$ cat config.mk
export PLATFORM = asap7
export DESIGN_NAME = uart_rx_fifo
export DESIGN_NICKNAME = d
export VERILOG_FILES = /design/src/rtl/uart_rx_fifo.sv
export SDC_FILE = /design/constraint.sdc
export NUM_CORES = 1
export LEC_CHECK = 0
export ABC_AREA = 1
export BUFFER_PORTS_ARGS = -buffer_cell BUFx2_ASAP7_75t_R
export CAP_MARGIN = 20
export CORE_MARGIN = 1.2
export CORE_UTILIZATION = 40
export CORNER = BC
export DETAILED_ROUTE_END_ITERATION = 12
export GPL_TIMING_DRIVEN = 1
export MAX_ROUTING_LAYER = M5
export PLACE_DENSITY_LB_ADDON = 0.25
export SETUP_SLACK_MARGIN = 5.0
export SYNTH_ARGS = -nofsm -noshare
export SYNTH_HDL_FRONTEND = slang
export SYNTH_SLANG_ARGS = --single-unit
$ cat constraint.sdc
# times in ps, capacitances in fF
create_clock -name clock -period 340 [get_ports clock]
set_clock_uncertainty 15 [all_clocks]
set_input_delay 0 -clock clock [delete_from_list [all_inputs] [get_ports clock]]
set_output_delay 0 -clock clock [all_outputs]
set_load 2 [all_outputs]
$ cat src/rtl/uart_rx_fifo.sv
`default_nettype none
// ============================================================================
// Module      : uart_rx_fifo
// Description : Circular FIFO that buffers UART RX bytes and their error flags,
//               with occupancy, sticky overflow and a registered pop port.
//               Optional UART_RX_FIFO_ERR_DROP_EN discards error bytes and
//               counts them on drop_cnt.
// Revision    : 1.0 - initial release
// ============================================================================
module uart_rx_fifo #(
    parameter int DEPTH_LOG2 = 4,
    parameter int DATA_W     = 8
) (
    input  logic                  clock,
    input  logic                  reset_n,
    input  logic                  wr_valid,
    input  logic [DATA_W-1:0]     wr_data,
    input  logic                  wr_parity_err,
    input  logic                  wr_stop_err,
    input  logic                  rd_en,
    input  logic                  ovf_clr,
    output logic [DATA_W-1:0]     rd_data,
    output logic                  rd_err,
    output logic                  rd_valid,
    output logic                  empty,
    output logic                  full,
    output logic [DEPTH_LOG2:0]   count,
    output logic                  overflow,
    output logic [7:0]            drop_cnt
);

    localparam logic [DEPTH_LOG2:0] c_DEPTH = (DEPTH_LOG2+1)'(1) << DEPTH_LOG2;

    logic [DATA_W:0]       r_mem [0:(1<<DEPTH_LOG2)-1];
    logic [DEPTH_LOG2-1:0] r_wr_ptr;
    logic [DEPTH_LOG2-1:0] r_rd_ptr;
    logic [DEPTH_LOG2:0]   r_count;
    logic                  r_overflow;
    logic [DATA_W-1:0]     r_rd_data;
    logic                  r_rd_err;
    logic                  r_rd_valid;

    logic                  w_is_err;
    logic                  w_entry_err;
    logic                  w_wr_req;
    logic                  w_empty;
    logic                  w_full;
    logic                  w_rd_acc;
    logic                  w_wr_acc;
    logic                  w_ovf_set;

    assign w_is_err = wr_parity_err | wr_stop_err;

`ifdef UART_RX_FIFO_ERR_DROP_EN
    logic [7:0] r_drop_cnt;

    // Error bytes never reach the FIFO, so they can neither be stored nor overflow.
    assign w_wr_req    = wr_valid & ~w_is_err;
    assign w_entry_err = 1'b0;

    always_ff @(posedge clock or negedge reset_n) begin
        if (!reset_n) begin
            r_drop_cnt <= 8'd0;
        end else if (wr_valid && w_is_err && (r_drop_cnt != 8'hFF)) begin
            r_drop_cnt <= r_drop_cnt + 8'd1;
        end
    end

    assign drop_cnt = r_drop_cnt;
`else
    assign w_wr_req    = wr_valid;
    assign w_entry_err = w_is_err;
    assign drop_cnt    = 8'd0;
`endif

    assign w_empty   = (r_count == '0);
    assign w_full    = (r_count == c_DEPTH);
    assign w_rd_acc  = rd_en & ~w_empty;
    // A write into a full FIFO is accepted only when a read frees a slot this cycle.
    assign w_wr_acc  = w_wr_req & (~w_full | w_rd_acc);
    assign w_ovf_set = w_wr_req & ~w_wr_acc;

    always_ff @(posedge clock) begin
        if (w_wr_acc) begin
            r_mem[r_wr_ptr] <= {w_entry_err, wr_data};
        end
    end

    always_ff @(posedge clock or negedge reset_n) begin
        if (!reset_n) begin
            r_wr_ptr   <= '0;
            r_rd_ptr   <= '0;
            r_count    <= '0;
            r_overflow <= 1'b0;
            r_rd_data  <= '0;
            r_rd_err   <= 1'b0;
            r_rd_valid <= 1'b0;
        end else begin
            r_rd_valid <= w_rd_acc;
            if (w_wr_acc) begin
                r_wr_ptr <= r_wr_ptr + 1'b1;
            end
            if (w_rd_acc) begin
                r_rd_ptr  <= r_rd_ptr + 1'b1;
                r_rd_data <= r_mem[r_rd_ptr][DATA_W-1:0];
                r_rd_err  <= r_mem[r_rd_ptr][DATA_W];
            end
            case ({w_wr_acc, w_rd_acc})
                2'b10:   r_count <= r_count + 1'b1;
                2'b01:   r_count <= r_count - 1'b1;
                default: r_count <= r_count;
            endcase
            if (w_ovf_set) begin
                r_overflow <= 1'b1;
            end else if (ovf_clr) begin
                r_overflow <= 1'b0;
            end
        end
    end

    assign rd_data  = r_rd_data;
    assign rd_err   = r_rd_err;
    assign rd_valid = r_rd_valid;
    assign empty    = w_empty;
    assign full     = w_full;
    assign count    = r_count;
    assign overflow = r_overflow;

endmodule
`default_nettype wire

---- Word-level counts from Yosys, hierarchy flattened ----
Memories as Yosys holds them, arrays and structs flattened. A register that Yosys moved wholly into a read port is not among the register bits.
Index checks and enable logic that the tools add are counted.
storage, ports and cells
  register bits ........................... 15
  RAM bits ................................ 144
  memories kept ........................... 1
operators by class
  $add $sub $neg .......................... 4
  equal/unequal tests ..................... 3
  mux-type cells .......................... 5
  bitwise operators ....................... 8
  reductions and logical operators ........ 4
memories
  name   depth  width  read ports  clocked after Yosys merged registers in  write ports  RTL line  RTL
  r_mem  16     9      1           1                                        1            34        logic [DATA_W:0] r_mem [0:(1<<DEPTH_LOG2)-1];
operator list
  cell                 number
  $pmux 5 s2           1
  $add 4x1->4 const B  2
  $add 5x1->5 const B  1
  $eq 5x5->1 const B   1
  $logic_not 5->1      1
  $sub 5x1->5 const B  1
  $mux 1               4
  $reduce_bool 2->1    2
  $and 1x1->1          3
  $not 1->1            3
  $eq 2x1->1 const B   1
  $eq 2x2->1 const B   1
  $or 1x1->1           2
  $logic_not 1->1      1

---- Depth between registers and ports, before layout ----
Gate-level depths: netlist of run 1.
  depth in word-level cells ............... 8
  depth in mapped cells ................... 12
  depth with buffers taken out ............ 12

---- Worst setup path before layout of run 1 ----
Ideal clock, no wire load.
  path type ............................... reg-to-reg
  start ................................... register r_count[3], in the netlist count[3]
  end ..................................... register r_count[3], in the netlist count[3]
  arrival time ............................ 274.3 ps
  data required time ...................... 310.1 ps
  path slack .............................. 35.7 ps
  stages on the path, launching flop included .. 13
  cell sequence ........................... DFFASRHQNx1 NAND2x2 NOR2x1 AOI21x1 NAND2x1 INVx1 FAx1 INVx1 FAx1 XOR2x2 NOR2x1 AO21x1 NAND2x1
between the ends
  longest elaborated chain between the ends .. 7
  elaborated cells on any way between the ends .. 13
  classes of those cells .................. add/sub: 2; eq/ne: 3; mux: 1; bitwise: 5; reduce/logical: 2
ends and longest elaborated chain
  item                                             RTL line  RTL
  from (decl)                                      37        logic [DEPTH_LOG2:0] r_count;
  from (signal assigned)                           109       2'b10: r_count <= r_count + 1'b1;
  from (signal assigned)                           110       2'b01: r_count <= r_count - 1'b1;
  from (signal assigned)                           111       default: r_count <= r_count;
  $logic_not 5->1                                  76        assign w_empty = (r_count == '0);
  $not 1->1                                        78        assign w_rd_acc = rd_en & ~w_empty;
  $and 1x1->1                                      78
  $or 1x1->1                                       80        assign w_wr_acc = w_wr_req & (~w_full | w_rd_acc);
  $and 1x1->1                                      80
  $eq 2x1->1 or $eq 2x2->1 (tied branches)         108       case ({w_wr_acc, w_rd_acc})
  $pmux 5 s2 or $reduce_bool 2->1 (tied branches)  --
Parallel ways exist; a longest one is shown, timed or not.
A chain may end at the register's enable or synchronous reset.

---- Worst setup path after layout of run 1 ----
  start ................................... register r_count[0], in the netlist count[0]
  end ..................................... memory r_mem[1][5] in the netlist's numbering
between the ends
  longest elaborated chain between the ends .. 7
  elaborated cells on any way between the ends .. 9
  classes of those cells .................. eq/ne: 1; mux: 2; bitwise: 5; reduce/logical: 1
ends and longest elaborated chain
  item                              RTL line  RTL
  $logic_not 5->1                   76
  $not 1->1                         78
  $and 1x1->1                       78
  $or 1x1->1 (*)                    80
  $and 1x1->1 (*)                   80
  $mux 1 (*)                        84        if (w_wr_acc) begin
  $mux 1 (implied by the code) (*)  85        r_mem[r_wr_ptr] <= {w_entry_err, wr_data};
  to (decl)                         34
Every way passes the cells marked *; elsewhere a longest branch is shown, timed or not.

==> impl_metrics.toml, run 1 <==
[drt]
wl_m2_um = 1050
drtPass1Iterations = 3
routed_wl_um = 2500
wl_m3_um = 1290
postRouteAntennaNets = 0
m4WireLength_um = 113
vias = 8241
via_per_inst = 6.48
drt_iter0_markers = 119
topRoutingLayerUsed = "M5"
drt-wirelength-per-cell_um = 1.97
drc = 0

[cells_and_area]
final_cell_mix = "OAI21x1, NAND2x1, INVx1"
drive_gt1_share_pct = 20.9
fin_area_um2 = 145
syn_to_final_growth_pct = 12.3
n_fill_cell = 1611
ff_latch_area_um2 = 51.1
num-nets-final = 1146
layout_commonest_cell = "OAI21x1"
antenna_cells = 0
fin_cells = 1272
multi_input_comb_area_um2 = 64.8

[worst_hold_path]
hold_class = "input port to async pin"

[critical_path]
crit_path_top_delay_cell = "NAND3x1"
cp-startpoint = "count[0]"
startpoint_type = "flip-flop"
crit_fanout = 17
cp.required_ps = 373
r2r_start = "count[0]"
slowest_delay_ps = 68
critPathArrivalTime_ps = 333
crit_type = "flip-flop to flip-flop"
r2r_slack_ps = 40
cp.buffers_inverters = 1
crit_cells = 6
crit_path_end_kind = "flip-flop"
crit_chain = "NAND2x2, NOR3x2, AOI21x1, NAND3x1, BUFx3, OAI21x1"
critPathTopFamily = "simple AND/OR/NAND/NOR gates"
r2r_cells = 6

[die]
fp.dieH_um = 20.4
die_w_um = 20.4
core_area_um2 = 319
dieArea_um2 = 416
start_util_pct = 40.5
placementRows = 66
pin_count = 41

[global_route]
grt_usage_pct = 9.82
first_global_vias = 7624
grt_max_degree = 77
grt_overflow = 0
grt_pass1_wl_um = 3960

[timing]
final-max-slew-violation-count = 0
max_freq_mhz = 3330
whs_ps = -0.622
slew_headroom_pct = 0.545
setup_tns_ps = 0
grt_setup_unrepaired = "false"
fin_crit_sh_pct = 88.2
finalHoldViolCount = 1
worst_slew_pin_slew_ps = 318
min_period_ps = 300
setup_viol = 0

[power_and_ir_drop]
cellPowerDensity_mw_per_mm2 = 31500
vdd_drop_max_v = 0.0121
leakagePower_nw = 79.1
power_mw = 4.58

[synthesis]
synth_top_area_share_pct = 32.4
syn_inst = 1004
synth_seq_area_share_pct = 39.4
synth_area_leaders = "DFFHQNx1, OAI21x1, NAND2x1, DFFASRHQNx1, AOI21x1"
synthSimpleGateAreaFrac_pct = 21.2
yosys.area.top_type = "DFFHQNx1"
ys_seq_elements = 168
synth.distinct_cells = 28
netlist_area_um2 = 130
synth_warnings = 1
synthAdderAreaFrac_pct = 0.315
synth_xor_area_share_pct = 1.11
synth_comb_area_leader = "compound AO/OA/AOI/OAI gates"
postSynthAreaPerCell_um2 = 0.129
synth_compound_area_share_pct = 27.4

[placed_design]
gp_congestion = 0.608
dp.cells = 1150
place_area_um2 = 132
io_buffers = 32
hpwl_um = 1650

[clocking]
clock-sinks = 168
holdBufCountCts = 92
worstSkewPairLatency_ps = 65
clk_pin_slew_ps = 13
cts_buffer_depth = 2
cts_buffers = 17
root_buffer = "BUFx4"
cts_setup_buffers = 0
htreeDepth = 4
post_cts_resize_count = 0
cts_tree = "built"

[run]
maxCapViolations = 0

[outcome]
violations = "negative hold slack"
status = "complete, but fails checks"
[logic make-up (layout without fill, tap and decap cells)]
group,after synthesis,count (layout)
buf+inv,224,330
xor+xnor,9,9
fa+ha+maj,2,2
compound gates,320,320
other cells,2,32
simple gates,279,279
flops,168,168
[cells in the mapped netlist]
cell and n:
INVx2 3, FAx1 2, NOR3x2 1, XOR2x2 9, BUFx4f 1, AO21x1 49
NAND3x2 4, BUFx6f 14, BUFx3 1, BUFx2 44, AO32x1 1, INVx1 157
TIELOx1 1, DFFASRHQNx1 24, DFFHQNx1 144, NOR2x2 3, NAND3x1 21, AOI21x1 68
AND2x2 10, OR2x2 4, OA21x2 28, NOR2x1 61, BUFx12f 4, NAND2x1 168
NAND2x2 6, OAI21x1 174, AND3x1 1, TIEHIx1 1
[metal layers]
layer / GRT usage (%) / vias up
M2: 17.2 / 4625
M6: - / 0
M7: - / -
M5: 1.45 / 0
M3: 16.1 / 224
M1: - / 3353
M4: 1.58 / 39
[power breakdown]
group / switching (mW) / total (mW) / internal (mW) / leakage [nW]
Sequential: 0.183 / 1.60 / 1.42 / 25.5
Clock: 0.332 / 0.734 / 0.402 / 5.32
Combinational: 1.37 / 2.24 / 0.869 / 48.3
Total: 1.89 / 4.58 / 2.69 / 79.1
[path summary, 6_finish.rpt]
path | end
setup / recovery | r_mem[1][5]
hold reg to reg | r_mem[11][3]
max in group asynchronous | rd_data[5]
setup reg to reg | r_mem[1][5]
hold / removal | rd_data[7]
min in group clock | r_mem[12][8]
[sequential cells by signal (all words and copies together) (netlist names)]
signal    flops
rd_valid      1
rd_data       8
r_mem       144
count         5
r_rd_ptr      4
overflow      1
rd_err        1
r_wr_ptr      4
[worst reg2reg max path, stage delays in order, from the launching register on]
cell         delay [ps]
DFFASRHQNx1          53
NAND2x2              20
NOR3x2               16
AOI21x1              48
NAND3x1              73
BUFx3                51
OAI21x1               9
[layout make-up]
type / count / area share (%)
inverter: 160 / 4.84
timing repair buffer: 140 / 7.30
tie: 32 / 0.962
multi-input combinational: 610 / 44.6
sequential: 168 / 35.1
clock buffer: 20 / 3.08
clock inverter: 10 / 1.48
tap: 132 / 2.65
[stage by stage]
stage / setup slack (ps) / hold slack, ps / utilization [%]
3_5_place_dp: 47.2 / 0.527 / 41.4
3_3_place_gp: 49.9 / -0.868 / 41.4
4_1_cts: 45.7 / 0.0307 / 45.5
5_1_grt: 33.2 / 1.21 / 45.5
2_1_floorplan: 35.7 / -31.9 / -
6_report: 40.1 / -0.622 / 45.5
(Power assumes the default switching activity.)
==> run 2, diff against run 1 <==
--- a/config.mk
+++ b/config.mk
@@ -8,7 +8,7 @@
 export ABC_AREA = 1
 export BUFFER_PORTS_ARGS = -buffer_cell BUFx2_ASAP7_75t_R
 export CAP_MARGIN = 20
-export CORE_MARGIN = 1.2
+export CORE_MARGIN = 3
 export CORE_UTILIZATION = 40
 export CORNER = BC
 export DETAILED_ROUTE_END_ITERATION = 12
==> run 2 against run 1 <==
- the run now ends clean
- register-to-register slack got worse by 14 ps
- combinational power about the same
- clock power decreased by 8.2%
- wire length increased by 1.4%
- critical path depth unchanged
- via count about the same
- critical endpoint is now rd_data[5]
- largest power group unchanged
==> impl_metrics.toml, run 2 (synthesis results as in run 1) <==
[global_route]
first_global_vias = 7518
grt_overflow = 0
grt_pass1_wl_um = 4010
grt_usage_pct = 7.01
grt_max_degree = 77

[die]
fp.dieH_um = 24.0
dieArea_um2 = 576
pin_count = 41
die_w_um = 24.0
start_util_pct = 41.2
placementRows = 65
core_area_um2 = 315

[critical_path]
cp.required_ps = 382
critPathTopFamily = "simple AND/OR/NAND/NOR gates"
cp-startpoint = "r_rd_ptr[0]"
crit_type = "flip-flop to flip-flop"
slowest_delay_ps = 75
crit_path_frequent_cell = "AOI21x1"
critPathArrivalTime_ps = 357
crit_fanout = 76
cp.buffers_inverters = 1
r2r_start = "r_rd_ptr[0]"
startpoint_type = "flip-flop"
crit_path_top_delay_cell = "NAND2x2"
crit_chain = "BUFx6f, NAND2x2, OA21x2, NAND3x1, AOI21x1, AOI21x1"
crit_path_end_kind = "flip-flop"

[timing]
final-max-slew-violation-count = 0
grt_setup_unrepaired = "false"
max_freq_mhz = 3180
setup_viol = 0
finalHoldViolCount = 0
slew_headroom_pct = 19.8
fin_crit_sh_pct = 92.5
setup_tns_ps = 0
min_period_ps = 314
worst_slew_pin_slew_ps = 257

[placed_design]
io_buffers = 32
hpwl_um = 1710
gp_congestion = 0.604

[drt]
drtPass1Iterations = 4
drt-wirelength-per-cell_um = 1.98
via_per_inst = 6.45
wl_m2_um = 1120
m4WireLength_um = 101
wl_m3_um = 1270
vias = 8246
postRouteAntennaNets = 0
drc = 0
routed_wl_um = 2540
drt_iter0_markers = 95

[cells_and_area]
regMostFlops = "r_mem"
syn_to_final_growth_pct = 12.3
drive_gt1_share_pct = 21.5
layout_commonest_cell = "OAI21x1"
num-nets-final = 1152
largest_reg_flops = 144
antenna_cells = 0
final_cell_mix = "OAI21x1, NAND2x1, INVx1"

[clocking]
cts_tree = "built"
worstSkewPairLatency_ps = 69
root_buffer = "BUFx4"
clock-sinks = 168
cts_buffers = 17
htreeDepth = 4
clk_pin_slew_ps = 14
cts_buffer_depth = 2
cts_setup_buffers = 0

[power_and_ir_drop]
power_mw = 4.52
p_sw_mw = 1.91
cell_internal_pwr_mw = 2.62
cellPowerDensity_mw_per_mm2 = 31100
clkPwrFrac_pct = 14.9
seqPwrFrac_pct = 35.4
leakagePower_nw = 78.4
pwr-share-comb_pct = 49.7
power_switching_share_pct = 42.1
vdd_drop_max_v = 0.00982

[run]
maxCapViolations = 0

[outcome]
status = "completed"

[worst_hold_path]
hp-start = "ovf_clr"
hold_class = "input port to flip-flop"
[run 2: timing repair]
item                                    CTS  global route
endpoints found under the setup margin    0             4
hold buffers                             96             1
endpoints found under the hold margin   188             3
gates resized for setup                   0             1
[run 2: power groups by stage]
stage          Clock [mW]  Combinational [mW]  Sequential, mW
6_report            0.674                2.25            1.60
5_1_grt             0.705                2.38            1.62
4_1_cts             0.678                2.26            1.60
3_5_place_dp            0                2.19            1.63
3_3_place_gp            0                2.19            1.63
2_1_floorplan           0                2.01            1.60
[run 2: through the flow]
step,instance area (um2),util [%],setup WS [ps],hold WS [ps],instances
3_3_place_gp,132,42.0,52.8,-0.223,1149
6_report,145,46.2,25.6,3.93,1278
3_5_place_dp,132,42.0,52.2,0.213,1149
4_1_cts,145,46.2,50.1,0.455,1277
5_1_grt,145,46.2,30.5,2.11,1278
2_1_floorplan,131,-,35.7,-31.9,1034
[run 2: final timing paths]
path	end	slack, ps	depth (start not counted)
worst max-delay path	rd_data[5]	26	6
worst min-delay path	overflow	4	9
worst max register to register	rd_data[5]	26	6
worst min register to register	r_mem[11][1]	31	3
max in group asynchronous	rd_data[3]	271	8
min in group asynchronous	rd_data[2]	9	8
[run 2: layer usage]
layer | share of wire (%) | track usage (%) | up-vias
M1 | - | - | 3367
M2 | 44 | 12.4 | 4620
M3 | 50 | 11.3 | 213
M4 | 4.0 | 1.25 | 46
M5 | 1.7 | 1.04 | 0
M6 | 0 | - | 0
M7 | 0 | - | -
[run 2: worst reg2reg max path: stages, from the launching register on]
cell	delay [ps]
DFFASRHQNx1	52
BUFx6f	36
NAND2x2	142
OA21x2	32
NAND3x1	10
AOI21x1	13
AOI21x1	8
[run 2: area by class of cell]
class / count / area [um2]
clock buffer: 18 / 3.54
inverter: 160 / 7.04
timing repair buffer: 146 / 10.9
tap: 130 / 3.79
fill: 1640 / 169
multi-input combinational: 610 / 64.9
tie: 32 / 1.40
sequential: 168 / 51.1
clock inverter: 14 / 2.78
==> run 3, diff against run 2 <==
--- a/config.mk
+++ b/config.mk
@@ -8,6 +8,7 @@
 export ABC_AREA = 1
 export BUFFER_PORTS_ARGS = -buffer_cell BUFx2_ASAP7_75t_R
 export CAP_MARGIN = 20
+export CORE_ASPECT_RATIO = 2
 export CORE_MARGIN = 3
 export CORE_UTILIZATION = 40
 export CORNER = BC
==> run 3 against run 2 <==
- hold slack worse by 1.9 ps
- largest power group unchanged
- sequential share of layout area decreased by 0.43 points
- highest routed layer unchanged
- combinational power about the same
==> impl_metrics.toml, run 3 (synthesis results as in run 1) <==
[critical_path]
crit_path_end_kind = "flip-flop"
r2r_cells = 12
crit_fanout = 3
slowest_delay_ps = 52
cp.required_ps = 371
crit_type = "flip-flop to flip-flop"
startpoint_type = "flip-flop"
critPathTopFamily = "simple AND/OR/NAND/NOR gates"
cp.buffers_inverters = 2
critPathArrivalTime_ps = 328
r2r_start = "count[3]"
reg2reg_to = "count[3]"
crit_chain = "NAND2x2, NOR2x1, AOI21x1, NAND2x1, INVx1, FAx1, INVx1, FAx1, XOR2x2, NOR2x1, AO21x1, NAND2x1"
r2r_slack_ps = 43
crit_path_top_delay_cell = "DFFASRHQNx1"

[cells_and_area]
fin_area_um2 = 147
n_fill_cell = 1672
antenna_cells = 0
multi_input_comb_area_um2 = 64.8
final_cell_mix = "OAI21x1, NAND2x1, INVx1"
drive_gt1_share_pct = 20.4
regMostFlops = "r_mem"
num-nets-final = 1140
syn_to_final_growth_pct = 13.7
largest_reg_flops = 144
ff_latch_area_um2 = 51.1
layout_commonest_cell = "OAI21x1"

[power_and_ir_drop]
p_sw_mw = 1.90
vdd_drop_max_v = 0.00617
leakagePower_nw = 80.6
clkPwrFrac_pct = 19.0
seqPwrFrac_pct = 33.7
cellPowerDensity_mw_per_mm2 = 32400
pwr-share-comb_pct = 47.2
power_switching_share_pct = 39.8
cell_internal_pwr_mw = 2.88

[clocking]
clk_pin_slew_ps = 12
root_buffer = "BUFx8"
post_cts_resize_count = 0
worstSkewPairLatency_ps = 60
holdBufCountCts = 85
cts_tree = "built"
cts_buffers = 17
cts_buffer_depth = 2
htreeDepth = 4
clock-sinks = 168
cts_setup_buffers = 0

[placed_design]
hpwl_um = 1980
place_area_um2 = 134
io_buffers = 32
gp_congestion = 0.598

[timing]
setup_viol = 0
fin_crit_sh_pct = 87.4
grt_setup_unrepaired = "false"
final-max-slew-violation-count = 0
slew_headroom_pct = 51.1
worst_slew_pin_slew_ps = 157
min_period_ps = 297
max_freq_mhz = 3370
finalHoldViolCount = 0
setup_tns_ps = 0

[global_route]
first_global_vias = 7593
grt_overflow = 0
grt_usage_pct = 7.62
grt_max_degree = 42
grt_pass1_wl_um = 4260

[drt]
drt_iter0_markers = 78
via_per_inst = 6.14
drc = 0
postRouteAntennaNets = 0
routed_wl_um = 2790
drt-wirelength-per-cell_um = 2.12
drtPass1Iterations = 4
vias = 8110

[worst_hold_path]
hp-start = "wr_stop_err"
whs_path_depth = 6
hold_class = "input port to flip-flop"
hold_path_end = "r_mem[14][8]"

[die]
pin_count = 41
core_area_um2 = 319
start_util_pct = 40.7
fp.dieH_um = 31.5
dieArea_um2 = 589
placementRows = 93
die_w_um = 18.7

[outcome]
status = "completed"

[run]
maxCapViolations = 0
==> run 3: cell count changes in the layout (fill, tap and decap cells not counted), moves of 2 or more <==
cell | previous run | this run
BUFx24 | 0 | 2
BUFx10 | 16 | 0
BUFx12 | 0 | 2
BUFx16f | 0 | 16
INVx3 | 2 | 4
BUFx6f | 1 | 3
CKINVDCx5p33 | 4 | 0
BUFx2 | 129 | 119
INVx6 | 3 | 0
BUFx3 | 16 | 14
==> run 3: power by group through the flow <==
| stage | Sequential, mW | Combinational (mW) | Clock, mW |
|---|---|---|---|
| 5_1_grt | 1.63 | 2.38 | 0.941 |
| 3_3_place_gp | 1.63 | 2.20 | 0 |
| 6_report | 1.61 | 2.26 | 0.909 |
| 3_5_place_dp | 1.63 | 2.21 | 0 |
| 2_1_floorplan | 1.60 | 2.01 | 0 |
| 4_1_cts | 1.61 | 2.27 | 0.921 |
==> run 3: cell type report <==
class                           instances  share of cell area, %
Clock buffer                           24                   4.68
Tie cell                               32                  0.950
Inverter                              160                   4.78
Sequential cell                       168                   34.7
Tap cell                              186                   3.68
Timing Repair Buffer                  134                   6.92
Clock inverter                          6                  0.297
Multi-Input combinational cell        610                   44.0
==> run 3: per-stage QoR <==
stage          util, %  hold slack [ps]  cells  worst slack [ps]  total power, mW
2_1_floorplan        -            -31.9   1034              35.7             3.61
3_3_place_gp      42.0           -0.771   1205              50.8             3.84
3_5_place_dp      42.0            -1.07   1205              46.1             3.85
4_1_cts           46.2            0.108   1320              44.8             4.81
5_1_grt           46.2             3.35   1320              35.7             4.95
6_report          46.2             2.05   1320              43.0             4.77
==> run 3: layer usage <==
metal / global-route usage [%] / vias to the layer above / wire length [um]
M1: - / 3342 / -
M2: 11.4 / 4537 / 1000
M3: 13.8 / 207 / 1610
M4: 1.33 / 24 / 138
M5: 1.38 / 0 / 43
M6: - / 0 / 0
M7: - / - / 0
==> run 3: how the worst max path moves through the flow <==
stage	depth (start not counted)	endpoint	slack, ps	startpoint
finish	12	count[3]	43	count[3]
global route	12	count[3]	36	count[3]
CTS	12	count[3]	45	count[3]
detailed placement	12	count[3]	46	count[3]
global placement	12	count[3]	51	count[3]
floorplan	12	count[3]	36	count[3]
==> run 3: worst min-delay path: cells and delay by family <==
kind / cells / cell delay [ps]
compound gates: 1 / 11
buf+inv: 4 / 69
simple gates: 1 / 7
